[config.mk]
export PLATFORM = asap7
export DESIGN_NAME = uart_tx_scheduler
export DESIGN_NICKNAME = d
export VERILOG_FILES = /design/src/rtl/uart_pkg.sv /design/src/rtl/rr_arbiter.sv /design/src/rtl/uart_tx_scheduler.sv
export SDC_FILE = /design/constraint.sdc
export NUM_CORES = 1
export LEC_CHECK = 0
export BUFFER_PORTS_ARGS = -buffer_cell BUFx3_ASAP7_75t_R
export CORE_MARGIN = 1
export CORE_UTILIZATION = 32
export CORNER = BC
export DETAILED_ROUTE_END_ITERATION = 10
export GPL_TIMING_DRIVEN = 0
export HOLD_SLACK_MARGIN = 5.0
export PLACE_DENSITY_LB_ADDON = 0.2
export SETUP_SLACK_MARGIN = 30.0
export SKIP_CTS_REPAIR_TIMING = 1
export SYNTH_ARGS = -nofsm -noshare
export SYNTH_HDL_FRONTEND = slang
export SYNTH_SLANG_ARGS = --single-unit
[constraint.sdc]
# times in ps, capacitances in fF
create_clock -name clk -period 210 [get_ports clk]
set_input_delay 52.5 -clock clk [delete_from_list [all_inputs] [get_ports clk]]
set_output_delay 52.5 -clock clk [all_outputs]
set_load 5 [all_outputs]
[src/rtl/uart_pkg.sv]
// Shared UART definitions: data width, default transmitter buffer depth and the
// TX scheduler state encoding.
package uart_pkg;

  localparam int unsigned UART_DATA_BITS      = 8;
  localparam int unsigned TXBUF_DEPTH_DEFAULT = 4;

  typedef enum logic [1:0] {
    IDLE = 2'd0,
    LOAD = 2'd1,
    SEND = 2'd2,
    GAP  = 2'd3
  } tx_sched_state_t;

endpackage

[src/rtl/rr_arbiter.sv]
// Combinational round-robin arbiter: one-hot grant, search starts just after ptr.
module rr_arbiter #(
  parameter int unsigned NUM_REQ = 2
) (
  input  logic [NUM_REQ-1:0]         req,
  input  logic [$clog2(NUM_REQ)-1:0] ptr,
  input  logic                       enable,
  output logic [NUM_REQ-1:0]         gnt
);

  localparam int unsigned PtrW = $clog2(NUM_REQ);

  logic [PtrW-1:0] idx;

  // Walk offsets from farthest to nearest so the nearest requester wins.
  always_comb begin
    gnt = '0;
    idx = '0;
    if (enable) begin
      for (int unsigned off = NUM_REQ; off >= 1; off--) begin
        idx = PtrW'((32'(ptr) + off) % NUM_REQ);
        if (req[idx]) begin
          gnt      = '0;
          gnt[idx] = 1'b1;
        end
      end
    end
  end

endmodule

[src/rtl/uart_tx_scheduler.sv]
// Shares one UART transmitter among NUM_REQ byte producers: round-robin loading
// of the transmitter buffer, then one framed send per buffered byte.
module uart_tx_scheduler
  import uart_pkg::*;
#(
  parameter int unsigned NUM_REQ        = 2,
  parameter int unsigned TXBUF_DEPTH    = TXBUF_DEPTH_DEFAULT,
  parameter int unsigned GAP_CYCLES     = 16,
  parameter int unsigned TIMEOUT_CYCLES = 200000
) (
  input  logic                              clk,
  input  logic                              rst_n,
  input  logic [NUM_REQ-1:0]                req_valid,
  input  logic [UART_DATA_BITS*NUM_REQ-1:0] req_data,
  output logic [NUM_REQ-1:0]                req_ready,
  output logic                              tx_load,
  output logic [UART_DATA_BITS-1:0]         tx_data,
  output logic                              tx_send,
  input  logic                              tx_done,
  output logic [2:0]                        pending_count,
  output logic                              busy,
  output logic                              err_timeout,
  input  logic                              err_clr
);

  localparam int unsigned PtrW = $clog2(NUM_REQ);
  localparam int unsigned GapW = (GAP_CYCLES > 1) ? $clog2(GAP_CYCLES) : 1;
  localparam int unsigned ToW  = (TIMEOUT_CYCLES > 1) ? $clog2(TIMEOUT_CYCLES) : 1;

  localparam logic [2:0]      Depth   = 3'(TXBUF_DEPTH);
  localparam logic [GapW-1:0] GapLast = GapW'(GAP_CYCLES - 1);
  localparam logic [ToW-1:0]  ToLast  = ToW'(TIMEOUT_CYCLES - 1);

  tx_sched_state_t           state_q, state_d;
  logic [PtrW-1:0]           ptr_q, ptr_d;
  logic [2:0]                pending_q, pending_d;
  logic [GapW-1:0]           gap_q, gap_d;
  logic [ToW-1:0]            to_q, to_d;
  logic                      load_q, load_d;
  logic [UART_DATA_BITS-1:0] data_q, data_d;
  logic                      err_q, err_d;

  logic                      arb_en;
  logic [NUM_REQ-1:0]        gnt;
  logic [PtrW-1:0]           gnt_idx;
  logic [UART_DATA_BITS-1:0] gnt_byte;

  // Grants only while idle with buffer room; gated by rst_n so nothing is
  // accepted while reset is held.
  assign arb_en = rst_n && (state_q == IDLE) && (pending_q < Depth);

  rr_arbiter #(
    .NUM_REQ (NUM_REQ)
  ) u_arb (
    .req    (req_valid),
    .ptr    (ptr_q),
    .enable (arb_en),
    .gnt    (gnt)
  );

  always_comb begin
    gnt_idx  = '0;
    gnt_byte = '0;
    for (int unsigned i = 0; i < NUM_REQ; i++) begin
      if (gnt[i]) begin
        gnt_idx  = PtrW'(i);
        gnt_byte = req_data[UART_DATA_BITS*i +: UART_DATA_BITS];
      end
    end
  end

  always_comb begin
    state_d   = state_q;
    ptr_d     = ptr_q;
    pending_d = pending_q;
    gap_d     = '0;
    to_d      = '0;
    load_d    = 1'b0;
    data_d    = data_q;
    err_d     = err_clr ? 1'b0 : err_q;

    unique case (state_q)
      IDLE: begin
        if (|gnt) begin
          state_d   = LOAD;
          load_d    = 1'b1;
          data_d    = gnt_byte;
          ptr_d     = gnt_idx;
          pending_d = pending_q + 3'd1;
        end else if (pending_q != 3'd0) begin
          state_d = SEND;
        end
      end
      LOAD: begin
        state_d = IDLE;
      end
      SEND: begin
        if (tx_done) begin
          state_d   = GAP;
          pending_d = pending_q - 3'd1;
        end else if (to_q == ToLast) begin
          // Abandon the frame; the byte counts as consumed. Set beats err_clr.
          state_d   = GAP;
          pending_d = pending_q - 3'd1;
          err_d     = 1'b1;
        end else begin
          to_d = to_q + 1'b1;
        end
      end
      GAP: begin
        if (gap_q == GapLast) begin
          state_d = IDLE;
        end else begin
          gap_d = gap_q + 1'b1;
        end
      end
      default: begin
        state_d = IDLE;
      end
    endcase
  end

  always_ff @(posedge clk) begin
    if (!rst_n) begin
      state_q   <= IDLE;
      ptr_q     <= '0;
      pending_q <= '0;
      gap_q     <= '0;
      to_q      <= '0;
      load_q    <= 1'b0;
      data_q    <= '0;
      err_q     <= 1'b0;
    end else begin
      state_q   <= state_d;
      ptr_q     <= ptr_d;
      pending_q <= pending_d;
      gap_q     <= gap_d;
      to_q      <= to_d;
      load_q    <= load_d;
      data_q    <= data_d;
      err_q     <= err_d;
    end
  end

  assign req_ready     = gnt;
  assign tx_load       = load_q;
  assign tx_data       = data_q;
  assign tx_send       = (state_q == SEND);
  assign pending_count = pending_q;
  assign busy          = (state_q != IDLE) || (pending_q != 3'd0);
  assign err_timeout   = err_q;

endmodule

* Word level (Yosys, flattened, before mapping) *
Index checks and enable logic that the tools add are counted.

storage, ports and cells
  register bits after elaboration = 38
  output and inout port bits = 17
  word-level logic and storage cells = 76
  bits of input ports = 22

cells by class
  equality and inequality tests = 9
  multiplexer cells = 29
  bitwise gates (word level) = 3
  order comparisons = 5
  $add $sub $neg = 6
  reductions and logical operators = 16

operators with widths
  kind                   number
  $add 18x1->18 const B  1
  $eq 18x18->1 const B   1
  $mux 2                 8
  $mux 8                 2
  $mux 1                 12
  $mux 3                 3
  $pmux 2 s4             1
  $ne 3x1->1 const B     2
  $pmux 3 s2             1
  $reduce_and 3->1       2
  $add 4x1->4 const B    1
  $eq 2x2->1 const B     2
  $eq 4x4->1 const B     1
  $logic_and 1x1->1      4
  $lt 1x2->1 const B     2
  $reduce_and 2->1       2
  $reduce_bool 2->1      2
  $reduce_or 4->1        1
  $add 3x1->3 const B    1
  $lt 3x3->1 const B     1
  $not 1->1              3
  $reduce_bool 3->1      1
  $reduce_or 3->1        1
  $sub 3x1->3 const B    1
  9 further kinds        12

* Logic depth before layout (Yosys ltp) *
Gate-level depths: netlist (run 1).

  word-level depth = 11
  gate-level depth with buffers = 7
  depth with buffers taken out = 6

* Hierarchy *
From an unflattened synthesis (run 1), not the netlist that was laid out.

second synthesis, totals
  cells, all modules = 194
  area, all modules = 25.632 um^2

modules (own cells, without submodules)
  module             cells each  sequential area each (um^2)  times used  area each (um^2)
  uart_tx_scheduler  190         11.081                       1           25.282
  rr_arbiter         4           0.000                        1           0.350

* Worst setup path after synthesis (run 1) *
Ideal clock, no wire load.

  kind = reg-to-reg
  start point = register to_q[0]
  end point = register to_q[17]
  required time = 195.1 ps
  path slack = -20.8 ps
  buffers on the path = 1
  period minus slack after synthesis = 230.8 ps
  arrival = 215.9 ps
  cell stages (with the launch flop) = 7
  setup time = 14.9 ps
  cells stage by stage = DFFHQNx1 -> OR5x1 -> OR4x1 -> BUFx2 -> OR5x1 -> XOR2x2 -> AND2x4

on the way
  cells in the longest elaborated chain, start to end = 2
  elaborated cells on any way between the ends = 3
  classes of those cells = 1 x add/sub; 1 x eq/ne; 1 x reduce/logical

RTL lines
  what                                                                   RTL line                  RTL
  from (decl)                                                            uart_tx_scheduler.sv:38   logic [ToW-1:0] to_q, to_d;
  from (signal assigned)                                                 uart_tx_scheduler.sv:138  to_q <= to_d;
  parallel branches: the longest is 2 deep, another holds $add 18x1->18  -

Parallel ways; which one is timed is not known.
A chain may end at the register's enable or synchronous reset.

* Final worst setup path (run 1) *
  start point = register pending_q[2] (netlist: pending_count[2])
  end point = output req_ready[1]

on the way
  cells in the longest elaborated chain, start to end = 3

RTL lines
  what                    RTL line                  RTL
  from (decl)             uart_tx_scheduler.sv:36   logic [2:0] pending_q, pending_d;
  from (signal assigned)  uart_tx_scheduler.sv:136  pending_q <= pending_d;
  $lt 3x3->1              uart_tx_scheduler.sv:50   assign arb_en = rst_n && (state_q == IDLE) && (pending_q < Depth);
  $logic_and 1x1->1       uart_tx_scheduler.sv:50
  $mux 2                  rr_arbiter.sv:19          if (enable) begin
  to (decl)               uart_tx_scheduler.sv:15   output logic [NUM_REQ-1:0] req_ready,

Every way passes these cells.

==> results of run 1 <==
==> synthesized netlist by cell type <==
cell      count
BUFx2         7
AOI211x1      2
AO21x1        7
NOR3x1        1
AND2x4        4
AND5x1        1
XOR2x2        4
AOI221x1      1
OA21x2        9
AND3x2        6
XNOR2x2       1
OR3x1         7
AND2x2       14
AOI21x1       3
BUFx6f        2
INVx1        31
OR5x1         4
AND4x1        2
NAND2x1      12
OR4x1         8
DFFHQNx1     38
OR2x2         7
OAI21x1       6
OA211x2       6
AND3x1       11
AO22x1        9
NOR2x1        2
==> per-layer routing <==
| layer | track usage (%) | wire length (µm) | vias to the layer above |
|---|---|---|---|
| M1 | - | - | 850 |
| M2 | 10.59 | 218 | 1043 |
| M3 | 8.392 | 244 | 79 |
| M4 | 1.829 | 36 | 26 |
| M5 | 1.967 | 24 | 0 |
| M6 | 0 | 0 | 0 |
| M7 | 0 | 0 | - |
==> worst paths after layout <==
path	start	endpoint	slack (ps)	cells after the start
setup reg to reg	to_q[0]	to_q[17]	-9	6
setup / recovery	pending_count[2]	req_ready[1]	-22	5
hold / removal	err_clr	err_timeout	28	3
hold reg to reg	gap_q[3]	gap_q[3]	36	1
==> cell families after synthesis <==
kind of cell	count (synthesis)	synth area share, %
AO/OA/AOI/OAI	43	18.82
XOR/XNOR	5	3.009
buffers and inverters	40	8.096
flip-flops	38	41.58
AND/OR/NAND/NOR	79	28.50
==> flip-flops by register name, indices dropped and copies added, names as in the netlist <==
register	flops
gap_q	4
err_timeout	1
state_q	2
tx_data	8
to_q	18
ptr_q	1
tx_load	1
pending_count	3
==> worst max-delay path, stage by stage (launching register included) <==
cell and delay (ps):
DFFHQNx1 49, AND4x1 29, OA211x2 23, BUFx6f 13, BUFx6f 11, BUFx6f 12
==> power by group <==
part           internal, mW  switching, mW  total, mW
Sequential            0.339         0.0236      0.363
Clock                 0.139         0.0963      0.235
Combinational         0.275          0.243      0.518
==> layout make-up <==
type | instances | share of cell area (%)
Multi-Input combinational cell | 128 | 37.07
Timing Repair Buffer | 68 | 17.95
Tap cell | 66 | 5.195
Inverter | 31 | 3.896
Sequential cell | 38 | 29.99
Clock buffer | 8 | 3.109
Buffer | 9 | 2.794
==> metrics by stage <==
| step | setup slack, ps | power, mW | hold slack [ps] |
|---|---|---|---|
| 2_1_floorplan | -13.74 | 0.6731 | 34.29 |
| 3_3_place_gp | -22.81 | 0.7698 | 35.00 |
| 3_5_place_dp | -22.96 | 0.7698 | 35.44 |
| 4_1_cts | -35.60 | 0.9991 | 26.59 |
| 5_1_grt | -29.31 | 1.147 | 26.07 |
| 6_report | -22.01 | 1.116 | 27.71 |
==> results.py, run 1 <==
metrics = {
    "placed_design": {
        "dpl.hpwl_um": 343.3,
        "dp_cells": 309,
        "globalplace.congestion": 0.5243,
        "io_buffers": 38,
        "placed_area_um2": 32.16,
    },
    "clocking": {
        "root_buffer": "BUFx2",
        "numCtsBuffers": 5,
        "cts_num_sinks": 38,
        "path_clk_slew_ps": 27,
        "cts_max_level": 2,
        "clock_latency_ps": 39,
        "cts_tree": "done",
        "clockBufferDepth": 2,
    },
    "pwr": {
        "peakVddDrop_uv": 7884,
        "powerDensity_mw_per_mm2": 30120,
        "leakagePower_nw": 26.56,
    },
    "route": {
        "avgViaCountPerCell": 5.741,
        "route.antenna.remaining_nets": 0,
        "drtIter0Drc": 27,
        "wl_um": 523,
        "drtPass1Iterations": 3,
        "wire_per_inst_um": 1.503,
        "via_count": 1998,
        "drc_errors": 0,
    },
    "flow_run": {
        "drv_cap": 0,
    },
    "cells_and_area": {
        "ff_latch_area_um2": 11.11,
        "nets": 303,
        "final_common_cell": "BUFx3",
        "layout-drive-gt1-share_pct": 51.06,
        "diodes": 0,
        "multi_input_area_um2": 13.73,
        "instances_no_fill": 348,
        "final_cell_mix": "BUFx3, DFFHQNx1, INVx1, BUFx6f, AND2x2",
        "nFillCells": 419,
        "final_util_pct": 45.83,
        "final_area_um2": 37.05,
        "area_growth_pct": 39.01,
    },
    "timing": {
        "rsz0062_at_grt": "true",
        "relSlewSlack_pct": 81.80,
        "tightest_slew_ps": 58.24,
        "setup_viol": 8,
        "finClkSkew_ps": 3.553,
        "finalHoldViolations": 0,
        "max_freq_mhz": 4310,
        "slew_violations": 0,
        "fin_ws_ps": -22.01,
        "fin_tns_setup_ps": -58.44,
        "period_needed_ps": 232.0,
        "fin_crit_sh_pct": 110.5,
    },
    "die": {
        "io_pins": 39,
        "die_w_um": 11.13,
        "core_area_um2": 80.83,
        "dieArea_um2": 123.8,
        "initial_core_util_pct": 32.97,
        "die_h_um": 11.13,
        "rows": 33,
    },
    "yosys": {
        "yosysTopAreaCellShare_pct": 41.58,
        "yosysSeqAreaShare_pct": 41.58,
        "syn_nets": 227,
        "yosys_warnings": 1,
        "synthCells": 205,
        "synth_area_leaders": "DFFHQNx1, INVx1, AND2x2",
        "yosys_register_bits": 38,
        "synth.avg_cell_area_um2": 0.1300,
        "yosysTopAreaCell": "DFFHQNx1",
        "syn-cell-area_um2": 26.65,
        "ys_types": 27,
    },
    "setup_path": {
        "cp_data_required_time_ps": 158,
        "worstPathArrival_ps": 180,
        "cp-start-kind": "register",
        "crit_path_max_fanout": 5,
        "crit_type": "register to output pin",
        "worstSetupEndpointType": "output pin",
    },
    "run_status": {
        "failed_checks": "setup timing",
        "run_status": "finished, violations left",
    },
    "global_routing": {
        "grt_pass1_vias": 1747,
        "gr-total-overflow": 0,
        "grt_use_total_pct": 4.640,
        "grt_max_degree": 13,
        "grt_pass1_wl_um": 752,
    },
    "min_path": {
        "hp-class": "input port to register",
    },
}
Power figures use the tool's default switching activity.
==> run 2, diff against run 1 <==
- CELL_PAD_IN_SITES_DETAIL_PLACEMENT: unset -> 1
- CELL_PAD_IN_SITES_GLOBAL_PLACEMENT: unset -> 1
- CTS_CLUSTER_DIAMETER: unset -> 25
- clock period: 210 -> 200 ps (I/O delays scaled with it)
==> results.py, run 2 (synthesized netlist as in run 1, its figures left out) <==
metrics = {
    "min_path": {
        "hold_depth": 3,
        "hp-class": "input port to register",
        "min_to": "err_timeout",
        "min_from": "err_clr",
    },
    "timing": {
        "fin_ws_ps": -26.10,
        "relSlewSlack_pct": 84.20,
        "tightest_slew_ps": 50.57,
        "fin_tns_setup_ps": -309.6,
        "period_needed_ps": 226.1,
        "setup_viol": 23,
        "finalHoldViolations": 0,
        "fin_crit_sh_pct": 113.1,
        "slew_violations": 0,
        "rsz0062_at_grt": "true",
        "finClkSkew_ps": 3.110,
        "max_freq_mhz": 4423,
    },
    "run_status": {
        "run_status": "finished, violations left",
        "failed_checks": "setup timing",
    },
    "route": {
        "avgViaCountPerCell": 5.848,
        "wire_per_inst_um": 1.507,
        "via_count": 1994,
        "route.antenna.remaining_nets": 0,
        "wl_um": 514,
        "drtIter0Drc": 43,
        "drc_errors": 0,
        "drtPass1Iterations": 2,
    },
    "setup_path": {
        "crit_chain": "AND4x1 > OA211x2 > BUFx6f > BUFx6f > BUFx6f",
        "crit_path_max_fanout": 6,
        "worstPathArrival_ps": 176,
        "crit_type": "register to output pin",
        "worst_r2r_path_depth": 6,
        "critPathMaxStageDelay_ps": 47,
        "critPathSlowestCell": "DFFHQNx2",
        "worstSetupEndpointType": "output pin",
        "cp_data_required_time_ps": 150,
        "r2r_slack_ps": -20,
        "worstReg2RegEnd": "to_q[17]",
        "cp-start-kind": "register",
        "reg2reg_from": "to_q[1]",
        "crit_path_frequent_cell": "BUFx6f",
    },
    "global_routing": {
        "grt_use_total_pct": 5.156,
        "grt_pass1_wl_um": 824,
        "gr-total-overflow": 0,
        "grt_pass1_vias": 1892,
        "grt_max_degree": 11,
    },
    "pwr": {
        "p_total_mw": 1.056,
        "peakVddDrop_uv": 8082,
        "powerDensity_mw_per_mm2": 29210,
        "leakagePower_nw": 25.47,
    },
    "cells_and_area": {
        "top_register": "to_q",
        "area_growth_pct": 35.67,
        "layout-drive-gt1-share_pct": 50.91,
        "largest_register_ffs": 18,
        "instances_no_fill": 341,
        "final_common_cell": "BUFx3",
        "final_area_um2": 36.16,
        "diodes": 0,
        "final_cell_mix": "BUFx3, DFFHQNx1, INVx1, BUFx6f, AND2x2",
        "nets": 298,
    },
    "die": {
        "die_w_um": 11.13,
        "dieArea_um2": 123.8,
        "core_area_um2": 80.83,
        "die_h_um": 11.13,
        "rows": 33,
        "io_pins": 39,
        "initial_core_util_pct": 32.97,
    },
    "placed_design": {
        "place_ws_ps": -33.53,
        "io_buffers": 38,
        "globalplace.congestion": 0.5194,
        "dpl.hpwl_um": 375.8,
        "dp_cells": 309,
        "placed_area_um2": 32.18,
    },
    "clocking": {
        "cts_num_sinks": 38,
        "clockBufferDepth": 2,
        "root_buffer": "BUFx2",
        "numCtsBuffers": 5,
        "path_clk_slew_ps": 24,
        "cts_max_level": 2,
        "clock_latency_ps": 38,
        "cts_tree": "done",
    },
    "flow_run": {
        "drv_cap": 0,
    },
}
[run 2: cell types whose count changed in the layout (fill, tap and decap cells not counted), sizes merged]
cell  change
AND3      -1
BUF       -6
[run 2: cell type report]
class / instances / area (µm²)
buffer: 9 / 1.166
tap: 66 / 1.925
clock buffer: 6 / 0.4811
timing repair buffer: 64 / 6.386
multi-input combinational: 127 / 13.68
sequential: 38 / 11.11
fill: 535 / 44.67
inverter: 31 / 1.414
[run 2: worst max-delay path by stage]
stage	start	endpoint	slack, ps	cells past startpoint
finish	state_q[0]	req_ready[1]	-26	5
global route	state_q[0]	req_ready[1]	-32	5
floorplan	to_q[1]	to_q[17]	-24	6
detailed placement	to_q[0]	to_q[0]	-34	7
global placement	to_q[1]	to_q[0]	-34	7
CTS	state_q[0]	req_ready[1]	-44	5
[run 2: metrics by stage]
step / hold slack, ps / util [%]
after floorplan: 34.29 / -
after global routing: 23.32 / 44.73
after detailed placement: 35.45 / 39.81
after global placement: 35.05 / 39.81
after CTS: 24.72 / 40.40
final: 25.75 / 44.73
[run 2: worst max-delay path: cells and delay by family (launching register included)]
family,cells,cell delay [ps]
buffers and inverters,3,37
flip-flops,1,47
AO/OA/AOI/OAI,1,23
AND/OR/NAND/NOR,1,28
[run 2: where the power goes]
part	switching (mW)	total [mW]	internal, mW
sequential	0.0240	0.380	0.356
clock	0.0901	0.136	0.0460
combinational	0.249	0.540	0.291
[run 2: layer usage]
layer	up-vias	routed length, µm	GRT usage (%)
M5	0	29	2.612
M1	836	-	-
M6	0	0	0
M2	1050	212	10.90
M4	32	30	1.829
M7	-	0	0
M3	76	242	9.895
